$ cat src/rtl/gtfmac_vnc_freq_meas_ctrl.sv
// Periodic frequency-measurement sequencer: toggles one_second_edge for the clock counters,
// then scans per-channel counts against a [min,max] window. Optional lock tracking: GTFMAC_VNC_FREQ_LOCK_EN.
//
// state       | meaning
// IDLE        | measurement stopped, period counter cleared, edge held
// WAIT_EDGE   | waiting for the period counter to wrap (first wrap after IDLE discarded)
// SETTLE      | let the counters latch their new value after the edge toggle
// SCAN        | compare one channel per cycle into the shadow register
// REPORT      | publish the shadow results, pulse meas_valid, bump meas_count
module gtfmac_vnc_freq_meas_ctrl #(
    parameter int NUM_CH       = 4,
    parameter int PERIOD_TICKS = 100_000_000,
    parameter int SETTLE_TICKS = 16
) (
    input  logic                 clk,
    input  logic                 reset,
    input  logic                 enable,
    input  logic [NUM_CH*32-1:0] ch_count,
    input  logic [31:0]          limit_min,
    input  logic [31:0]          limit_max,
    input  logic                 err_clear,
    output logic                 one_second_edge,
    output logic                 meas_valid,
    output logic [NUM_CH-1:0]    ch_in_range,
    output logic [NUM_CH-1:0]    ch_err_sticky,
    output logic [15:0]          meas_count,
    output logic [NUM_CH-1:0]    ch_locked
);

    localparam int PW = $clog2(PERIOD_TICKS);
    localparam int SW = (SETTLE_TICKS > 1) ? $clog2(SETTLE_TICKS) : 1;
    localparam int IW = (NUM_CH > 1) ? $clog2(NUM_CH) : 1;

    typedef enum logic [2:0] {
        S_IDLE,
        S_WAIT_EDGE,
        S_SETTLE,
        S_SCAN,
        S_REPORT
    } state_t;

    state_t            state, state_nxt;
    logic [PW-1:0]     period_cnt;
    logic [SW-1:0]     settle_cnt;
    logic [IW-1:0]     ch_idx;
    logic              warm_up;
    logic [NUM_CH-1:0] shadow;
    logic              wrap;
    logic [31:0]       cur_count;
    logic              cur_in_range;
    logic [NUM_CH-1:0] set_mask;

    assign wrap         = (state != S_IDLE) && (period_cnt == PW'(PERIOD_TICKS - 1));
    assign cur_count    = ch_count[32*ch_idx +: 32];
    // An inverted window (min > max) can never satisfy both bounds, so no special case is needed.
    assign cur_in_range = (limit_min <= cur_count) && (cur_count <= limit_max);

    always_comb begin
        set_mask = '0;
        if (state == S_SCAN && !cur_in_range)
            set_mask = NUM_CH'(1) << ch_idx;
    end

    always_ff @(posedge clk) begin
        if (reset)
            state <= S_IDLE;
        else
            state <= state_nxt;
    end

    always_comb begin
        state_nxt = state;
        case (state)
            S_IDLE:      if (enable) state_nxt = S_WAIT_EDGE;
            S_WAIT_EDGE: begin
                if (!enable)
                    state_nxt = S_IDLE;
                else if (wrap && !warm_up)
                    state_nxt = S_SETTLE;
            end
            S_SETTLE:    if (settle_cnt == '0) state_nxt = S_SCAN;
            S_SCAN:      if (ch_idx == IW'(NUM_CH - 1)) state_nxt = S_REPORT;
            S_REPORT:    state_nxt = enable ? S_WAIT_EDGE : S_IDLE;
            default:     state_nxt = S_IDLE;
        endcase
    end

    always_ff @(posedge clk) begin
        if (reset) begin
            period_cnt      <= '0;
            one_second_edge <= 1'b0;
            warm_up         <= 1'b0;
            settle_cnt      <= '0;
            ch_idx          <= '0;
            shadow          <= '0;
            meas_valid      <= 1'b0;
            ch_in_range     <= '0;
            ch_err_sticky   <= '0;
            meas_count      <= '0;
        end else begin
            if (state == S_IDLE || wrap)
                period_cnt <= '0;
            else
                period_cnt <= period_cnt + 1'b1;

            if (wrap)
                one_second_edge <= ~one_second_edge;

            if (state == S_IDLE && enable)
                warm_up <= 1'b1;
            else if (state == S_WAIT_EDGE && wrap)
                warm_up <= 1'b0;

            if (state != S_SETTLE)
                settle_cnt <= SW'(SETTLE_TICKS - 1);
            else if (settle_cnt != '0)
                settle_cnt <= settle_cnt - 1'b1;

            if (state == S_SCAN)
                ch_idx <= ch_idx + 1'b1;
            else
                ch_idx <= '0;

            if (state == S_SCAN)
                shadow[ch_idx] <= cur_in_range;

            // A new out-of-range hit outranks a clear issued in the same cycle.
            ch_err_sticky <= (err_clear ? '0 : ch_err_sticky) | set_mask;

            meas_valid <= (state == S_REPORT);
            if (state == S_REPORT) begin
                ch_in_range <= shadow;
                if (meas_count != 16'hFFFF)
                    meas_count <= meas_count + 16'd1;
            end
        end
    end

`ifdef GTFMAC_VNC_FREQ_LOCK_EN
    logic [1:0] lock_cnt [NUM_CH];

    always_ff @(posedge clk) begin
        if (reset) begin
            ch_locked <= '0;
            for (int i = 0; i < NUM_CH; i++)
                lock_cnt[i] <= 2'd0;
        end else if (state == S_REPORT) begin
            for (int i = 0; i < NUM_CH; i++) begin
                if (!shadow[i])
                    lock_cnt[i] <= 2'd0;
                else if (lock_cnt[i] != 2'd3)
                    lock_cnt[i] <= lock_cnt[i] + 2'd1;
                // Registered alongside ch_in_range so lock is visible with meas_valid.
                ch_locked[i] <= shadow[i] && (lock_cnt[i] >= 2'd2);
            end
        end
    end
`else
    assign ch_locked = '0;
`endif

endmodule
$ cat config.mk
export PLATFORM = asap7
export DESIGN_NAME = gtfmac_vnc_freq_meas_ctrl
export DESIGN_NICKNAME = d
export VERILOG_FILES = /design/src/rtl/gtfmac_vnc_freq_meas_ctrl.sv
export SDC_FILE = /design/constraint.sdc
export NUM_CORES = 1
export LEC_CHECK = 0
export BUFFER_PORTS_ARGS = -buffer_cell BUFx3_ASAP7_75t_R
export CORE_UTILIZATION = 53
export CORNER = TC
export DETAILED_ROUTE_END_ITERATION = 16
export PLACE_DENSITY = 0.84
export SETUP_SLACK_MARGIN = 20.0
export SLEW_MARGIN = 20
export SYNTH_ARGS = -nofsm -noshare
export SYNTH_HDL_FRONTEND = slang
export SYNTH_SLANG_ARGS = --single-unit
$ cat constraint.sdc
# times in ps, capacitances in fF
create_clock -name clk -period 640 [get_ports clk]
set_input_delay 128 -clock clk [delete_from_list [all_inputs] [get_ports clk]]
set_output_delay 128 -clock clk [all_outputs]
set_load 2 [all_outputs]
==> flow_summary.ini, run 1 <==
[route]
dr.pass1.iters = 6
wl_per_cell_um = 1.91
vias = 7191
antenna_left = 0
drt_iter0_markers = 176
drc = 0
routed_via_density = 6.96
drt_wl_total_mm = 1.98

[power]
power.density_nw_per_um2 = 3820
peakVddDrop_uv = 1450
p_leak_uw = 0.0957
power.total_uw = 405

[place]
port_buffers = 221
hpwl_mm = 1.65
gp_congestion = 0.567
place_area_um2 = 104
dp_cells = 1015

[sta]
period_needed_ps = 567
worst_slew_margin_rel = 0.209
setup_viol = 0
rsz0062_at_grt = no
clock.fmax_ghz = 1.76
post-route-period-util = 0.886
fin_setup_tns_ps = 0
worstMarginPinSlew_ps = 253
clock_skew_ps = 4.00
final_max_slew_viol_count = 0
finalHoldViolations = 0

[synthesis]
synth_cell_type_count = 35
ys_seq_area_frac = 0.232
synth-simple-area-share = 0.296
yosys.area.top_type = DFFHQNx1
synth_warnings = 1
synth_area_um2 = 84.2
post_synth_fa_ha_maj_area_fraction = 0.0218
async_flop_share = 0
synth_compound_area_frac = 0.275
ys_seq_elements = 67
synth_xor_area_frac = 0.0952
synth_top_area_frac = 0.232
synth_comb_area_leader = simple AND/OR/NAND/NOR gates
synth_flop_cell = DFFHQNx1
syn_inst = 730
syn-mean-instance-area_um2 = 0.115
synth_area_leaders = DFFHQNx1 (23%), OA211x2 (8.6%), NAND2x1 (8.3%)

[global_route]
overflow = 0
grt_pass1_wl_mm = 3.16
grt_pass1_vias = 6879
grtUsageTotal = 0.115
grt_max_degree = 117

[hold_path]
hold_class = register to register
min_path_cells = 2
min-delay-start = period_cnt[16]
holdPathEnd = period_cnt[16]

[cts]
cts_setup_buffers = 0
clockBufferDepth = 2
clk_latency_ps = 62
cts_tree = done
cts-root-buf = BUFx4
clock-sinks = 67
cts_buffers = 9
postCtsResizedCells = 0
h-tree-depth = 3
postCtsHoldBufs = 0
clk_pin_slew_ps = 21

[critical_path]
timing.reg2reg.worst_path_depth = 11
worstSetupPathType = register to register
crit_required_ps = 690
reg2reg_slack_ps = 73
crit_fanout = 116
critPathCaptureType = register
crit_arrival_ps = 617
worst_r2r_startpoint = ch_idx[0]
start_kind = register
r2r_end = ch_err_sticky[1]

[final_layout]
stdcell_count = 1033
finalInstanceArea_um2 = 106
drive_gt1_frac = 0.508
diodes = 0
nNetsFinal = 1132
syn_to_final_growth_pct = 25.8
post-route-util = 0.681

[die]
dieArea_um2 = 213
rows = 46
start_util = 0.541
die_h_um = 14.6
io_pins = 226
core_area_um2 = 156
die_x_um = 14.6

[outcome]
status = complete, no violations

[flow_run]
maxCapViolCount = 0
-- per-layer routing --
layer  up-vias  track usage  wire length [um]
M1        2960            -                 -
M2        3651        0.230               683
M3         482        0.216               883
M4          98       0.0723               298
M5           0       0.0446               112
M6           0            0                 0
M7           -            0                 0
-- cell usage in the layout (no fill, tap or decap), types with 14 or more instances in the layout --
master    count
BUFx3       226
INVx1        94
NAND2x1      80
DFFHQNx1     66
OA211x2      62
AND2x2       46
AND3x1       40
OR3x1        31
OR2x2        30
XOR2x2       30
AO21x1       28
OAI21x1      20
XNOR2x2      20
AOI21x1      18
OA21x2       16
AND4x1       15
MAJx2        14
-- flip-flops by register name, indices dropped and copies added (netlist names) --
name             flops
period_cnt          27
meas_count          16
ch_err_sticky        4
ch_in_range          4
settle_cnt           4
shadow               4
state                3
ch_idx               2
meas_valid           1
one_second_edge      1
warm_up              1
-- area by class of cell --
class                           count  area, um^2
Fill cell                         849        49.6
Inverter                           94        4.11
Clock buffer                       15        1.49
Timing Repair Buffer              227        19.9
Tap cell                           92        2.68
Sequential cell                    67        19.6
Clock inverter                      1      0.0729
Tie cell                            4       0.175
Multi-Input combinational cell    533        58.0
-- cell usage after synthesis (all sizes together) (12+ instances only) --
| cell | n |
|---|---|
| OA211 | 62 |
| OA21 | 16 |
| XNOR2 | 20 |
| AND3 | 40 |
| AOI21 | 18 |
| INV | 94 |
| AND4 | 15 |
| OR4 | 12 |
| MAJ | 14 |
| XOR2 | 30 |
| DFFHQN | 67 |
| OAI21 | 20 |
| AO22 | 12 |
| OR2 | 30 |
| NOR2 | 12 |
| OR3 | 31 |
| BUF | 35 |
| AND2 | 46 |
| NAND2 | 80 |
| AO21 | 28 |
-- report_power, final --
group | internal [uW] | total [uW] | switching (uW) | leakage (uW)
Sequential | 135 | 143 | 7.98 | 0.0148
Combinational | 100 | 181 | 81.1 | 0.0791
Clock | 38.9 | 80.5 | 41.6 | 0.00177
Total | 274 | 405 | 131 | 0.0957
-- per-stage QoR --
step	setup slack, ps	hold WS [ps]
after floorplan	154	63.5
after global placement	124	65.2
after detailed placement	120	65.5
after CTS	121	65.8
after global routing	78.0	68.2
final	72.7	65.8
-- worst max-delay path: stages, from the launching register on --
cell	delay (ps)
DFFHQNx3	73
BUFx6f	49
NAND2x1	46
OA211x2	35
OR2x2	27
XNOR2x2	35
OR4x1	37
OR5x1	51
OR5x1	51
OA31x2	27
OAI21x1	20
AO33x2	39
-- how the worst max path moves through the flow --
stage	start	to	slack, ps	cells after the start
2_1_floorplan	period_cnt[0]	period_cnt[24]	154	10
3_3_place_gp	ch_idx[0]	ch_err_sticky[2]	124	11
3_5_place_dp	ch_idx[0]	ch_err_sticky[1]	120	11
4_1_cts	ch_idx[0]	ch_err_sticky[1]	121	11
5_1_grt	ch_idx[0]	ch_err_sticky[1]	78	11
6_report	ch_idx[0]	ch_err_sticky[1]	73	11
-- kinds of logic after synthesis --
group | after synthesis
buffers and inverters | 129
DFF | 67
other | 1
and+or+nand+nor | 277
xor gates and xnor gates | 50
adders and majority gates | 14
AOI/OAI and AO/OA | 192
Note: power is estimated with default switching activity, not from simulation.
==> run 2: changes to the inputs <==
--- a/config.mk
+++ b/config.mk
@@ -6,6 +6,7 @@
 export NUM_CORES = 1
 export LEC_CHECK = 0
 export BUFFER_PORTS_ARGS = -buffer_cell BUFx3_ASAP7_75t_R
+export CORE_MARGIN = 0.75
 export CORE_UTILIZATION = 53
 export CORNER = TC
 export DETAILED_ROUTE_END_ITERATION = 16
==> flow_summary.ini, run 2 (same netlist as run 1, synthesis figures left out) <==
[sta]
setup_viol = 0
fin_hold_ws_ps = 66.0
rsz0062_at_grt = no
clock.fmax_ghz = 1.83
post-route-period-util = 0.853
fin_setup_tns_ps = 0
worst_slew_margin_rel = 0.326
period_needed_ps = 546
final_max_slew_viol_count = 0
worstMarginPinSlew_ps = 216
clock_skew_ps = 4.50
finalHoldViolations = 0

[die]
io_pins = 226
die_h_um = 14.1
die_x_um = 14.1
start_util = 0.539
dieArea_um2 = 199
rows = 46
core_area_um2 = 156

[power]
p_seq_frac = 0.342
combPwrFrac = 0.434
switching_share = 0.313
switchingPower_uw = 131
power.density_nw_per_um2 = 3940
p_int_uw = 288
clkPwrFrac = 0.224
p_leak_uw = 0.0964
peakVddDrop_uv = 1380

[critical_path]
crit_fanout = 116
crit_path_max_incr_delay_ps = 73
critPathCaptureType = register
critical-path-top-delay-family = simple AND/OR/NAND/NOR gates
crit_required_ps = 693
worstSetupPathType = register to register
start_kind = register
path_buf_inv = 1
cp_common_cell = OR5x1
slowest_stage = DFFHQNx3
crit_arrival_ps = 599
crit_chain = BUFx6f -> NAND2x1 -> OA211x2 -> OR2x2 -> XNOR2x2 -> OR4x1 -> OR5x1 -> OR5x1 -> OA31x2 -> OAI21x1 -> AO33x2

[final_layout]
diodes = 0
final_cell_mix = BUFx3 (225), INVx1 (94), NAND2x1 (80)
layout_commonest_cell = BUFx3
nNetsFinal = 1132
reg_top3 = period_cnt x27, meas_count x16
fill_cells = 853
largest_reg_flops = 27
top_register = period_cnt
multi_input_area_um2 = 58.0
regArea_um2 = 19.6
drive_gt1_frac = 0.508
syn_to_final_growth_pct = 26.2

[cts]
clockBufferDepth = 2
clk_pin_slew_ps = 22
cts_setup_buffers = 0
cts-root-buf = BUFx4
clk_latency_ps = 63
cts_buffers = 9
clock-sinks = 67
postCtsResizedCells = 0
cts_tree = done
postCtsHoldBufs = 0
h-tree-depth = 3

[route]
drt_wl_total_mm = 1.93
dr.pass1.iters = 4
wl_m2_um = 675
antenna_left = 0
m3WireLength_um = 922
routed_via_density = 6.99
drc = 0
drt_iter0_markers = 165
detailroute.wirelength.m4_um = 256
vias = 7224
wl_per_cell_um = 1.87

[place]
gp_congestion = 0.578
hpwl_mm = 1.60
port_buffers = 221

[global_route]
grt_pass1_vias = 6868
grt_pass1_wl_mm = 3.05
grt-busiest-layer = M3
overflow = 0
grtUsageTotal = 0.119
grt_max_degree = 117
m2_usage = 0.242
m4_usage = 0.0589
use_m3 = 0.243

[outcome]
status = complete, no violations

[flow_run]
maxCapViolCount = 0

[hold_path]
hold_class = register to register
==> run 2: cell count changes in the layout (fill, tap and decap cells not counted), sizes merged <==
cell,previous run,this run
INV,95,94
BUF,242,243
==> run 2: final timing paths <==
check | from | slack (ps) | to | cells past startpoint
worst min register to register | period_cnt[4] | 66 | period_cnt[4] | 2
worst max-delay path | ch_idx[0] | 94 | ch_err_sticky[2] | 11
worst min-delay path | period_cnt[4] | 66 | period_cnt[4] | 2
worst max register to register | ch_idx[0] | 94 | ch_err_sticky[2] | 11
==> run 2: power groups by stage <==
stage	registers, uW	logic [uW]	clock network, uW
3_3_place_gp	148	177	0
4_1_cts	143	179	94.3
3_5_place_dp	148	179	0
6_report	144	182	93.8
5_1_grt	144	190	98.5
2_1_floorplan	146	140	0
==> run 2: layer usage <==
layer / share of wire / vias up
M1: - / 2960
M2: 0.35 / 3674
M3: 0.48 / 481
M4: 0.13 / 109
M5: 0.040 / 0
M6: 0 / 0
M7: 0 / -
==> run 2: cell type report <==
type,instances,area share
clock buffers,16,0.0176
well taps,92,0.0252
repair buffers,227,0.188
multi-input cells,533,0.545
inverters,94,0.0387
flip-flops and latches,67,0.184
tie cells,4,0.00165
==> run 2: through the flow <==
stage / cell area (um^2) / util / std cells / worst slack, ps / total power [uW]
after floorplan: 84.3 / - / 733 / 154 / 286
after global placement: 104 / 0.667 / 1015 / 124 / 326
after detailed placement: 104 / 0.667 / 1015 / 119 / 327
after CTS: 106 / 0.679 / 1031 / 121 / 417
after global routing: 106 / 0.680 / 1033 / 96.3 / 432
final: 106 / 0.680 / 1033 / 93.9 / 419
==> run 2: tightest hold or removal path, stage by stage, from the launching register on <==
cell and delay, ps:
DFFHQNx1 55, NAND2x1 10, AND3x1 16
==> run 3: changes to the inputs <==
--- a/config.mk
+++ b/config.mk
@@ -7,10 +7,10 @@
 export LEC_CHECK = 0
 export BUFFER_PORTS_ARGS = -buffer_cell BUFx3_ASAP7_75t_R
 export CORE_MARGIN = 0.75
-export CORE_UTILIZATION = 53
+export CORE_UTILIZATION = 57
 export CORNER = TC
 export DETAILED_ROUTE_END_ITERATION = 16
-export PLACE_DENSITY = 0.84
+export PLACE_DENSITY = 0.89
 export SETUP_SLACK_MARGIN = 20.0
 export SLEW_MARGIN = 20
 export SYNTH_ARGS = -nofsm -noshare
==> constraint.sdc (replaced) <==
# times in ps, capacitances in fF
create_clock -name clk -period 630 [get_ports clk]
set_input_delay 126 -clock clk [delete_from_list [all_inputs] [get_ports clk]]
set_output_delay 126 -clock clk [all_outputs]
set_load 2 [all_outputs]
==> flow_summary.ini, run 3 (same netlist as run 1, synthesis figures left out) <==
[cts]
cts_setup_buffers = 0
postCtsResizedCells = 0
h-tree-depth = 3
clk_latency_ps = 62
postCtsHoldBufs = 0
cts_buffers = 9
cts_tree = done
clk_pin_slew_ps = 22
clock-sinks = 67
cts-root-buf = BUFx4
clockBufferDepth = 2

[sta]
clock.fmax_ghz = 1.96
fin_setup_tns_ps = 0
worst_slew_margin_rel = 0.310
setup_viol = 0
clock_skew_ps = 3.85
final_max_slew_viol_count = 0
finalHoldViolations = 0
rsz0062_at_grt = no
post-route-period-util = 0.809
worstMarginPinSlew_ps = 221
period_needed_ps = 510

[power]
p_leak_uw = 0.0981
power.density_nw_per_um2 = 4240
combPwrFrac = 0.410
switching_share = 0.298
p_seq_frac = 0.321
clkPwrFrac = 0.268
switchingPower_uw = 135
p_int_uw = 318
peakVddDrop_uv = 1670

[die]
dieArea_um2 = 186
rows = 44
start_util = 0.586
io_pins = 226
die_h_um = 13.7
die_x_um = 13.7
core_area_um2 = 144

[final_layout]
syn_to_final_growth_pct = 27.1
drive_gt1_frac = 0.508
nNetsFinal = 1133
largest_reg_flops = 27
layout_commonest_cell = BUFx3
diodes = 0
final_cell_mix = BUFx3 (224), INVx1 (94), NAND2x1 (80)
top_register = period_cnt
finalInstanceArea_um2 = 107
post-route-util = 0.745
fill_cells = 752
reg_top3 = period_cnt x27, meas_count x16

[route]
drc = 0
drt_wl_total_mm = 1.93
drt_iter0_markers = 161
vias = 7314
wl_per_cell_um = 1.88
antenna_left = 0
m3WireLength_um = 917
routed_via_density = 7.10
dr.pass1.iters = 3
wl_m2_um = 629
detailroute.wirelength.m4_um = 288

[critical_path]
slowest_stage = DFFHQNx3
cp_num_cells = 11
critical-path-top-delay-family = simple AND/OR/NAND/NOR gates
r2r_end = ch_err_sticky[0]
start_kind = register
timing.reg2reg.worst_path_depth = 11
crit_path_max_incr_delay_ps = 76
reg2reg_slack_ps = 120
startpoint = ch_idx[0]
worstSetupPathType = register to register
crit_arrival_ps = 562
critPathCaptureType = register
crit_required_ps = 682
path_buf_inv = 1
worst_r2r_startpoint = ch_idx[0]
cp_common_cell = OR5x1
crit_chain = BUFx6f -> NAND2x1 -> OA211x2 -> OR2x2 -> XNOR2x2 -> OR4x1 -> OR5x1 -> OR5x1 -> OA31x2 -> OAI21x1 -> AO32x1
setup.worst_path.end = ch_err_sticky[0]
crit_fanout = 89

[place]
hpwl_mm = 1.62
place_area_um2 = 104
port_buffers = 221
gp_congestion = 0.585

[global_route]
grt_pass1_vias = 6969
grtUsageTotal = 0.128
grt_max_degree = 90
grt_pass1_wl_mm = 3.06
overflow = 0

[outcome]
status = complete, no violations

[hold_path]
hold_class = register to register

[flow_run]
maxCapViolCount = 0
-- run 3: worst min-delay path by stage --
stage                         from              to  slack [ps]  cells past startpoint
floorplan            period_cnt[4]   period_cnt[4]          63                      2
global placement     period_cnt[7]   period_cnt[7]          65                      2
detailed placement   period_cnt[7]   period_cnt[7]          65                      2
CTS                  period_cnt[4]   period_cnt[4]          67                      2
global route         period_cnt[4]   period_cnt[4]          68                      2
finish              period_cnt[16]  period_cnt[16]          67                      2
-- run 3: cell type report --
type                    count  area (um^2)  share of cell area
multi-input cells         533         58.0               0.541
repair buffers            228         20.2               0.188
flip-flops and latches     67         19.6               0.183
inverters                  94         4.11              0.0384
well taps                  88         2.57              0.0240
clock buffers              16         2.51              0.0234
tie cells                   4        0.175             0.00163
-- run 3: power by group through the flow --
stage	Clock [uW]	Sequential, uW	Combinational (uW)
2_1_floorplan	0	148	143
3_3_place_gp	0	151	180
3_5_place_dp	0	151	181
4_1_cts	122	146	182
5_1_grt	126	146	194
6_report	122	146	186
-- run 3: worst register-to-register path, stage delays in order, from the launching register on --
cell      delay (ps)
DFFHQNx3          76
BUFx6f            52
NAND2x1           51
OA211x2           33
OR2x2             26
XNOR2x2           36
OR4x1             37
OR5x1             51
OR5x1             52
OA31x2            27
OAI21x1           20
AO32x1            40
-- run 3: through the flow --
stage / instances / hold WS (ps) / setup WS, ps / total power (uW)
floorplan: 733 / 63.5 / 144 / 291
global placement: 1012 / 65.2 / 128 / 330
detailed placement: 1012 / 65.3 / 125 / 332
CTS: 1028 / 66.7 / 125 / 450
global route: 1030 / 68.0 / 106 / 467
finish: 1030 / 66.7 / 120 / 454
-- run 3: metal layers --
layer,share of wire,track usage
M6,0,0
M5,0.051,0.0462
M7,0,0
M3,0.47,0.258
M4,0.15,0.0663
M2,0.33,0.256
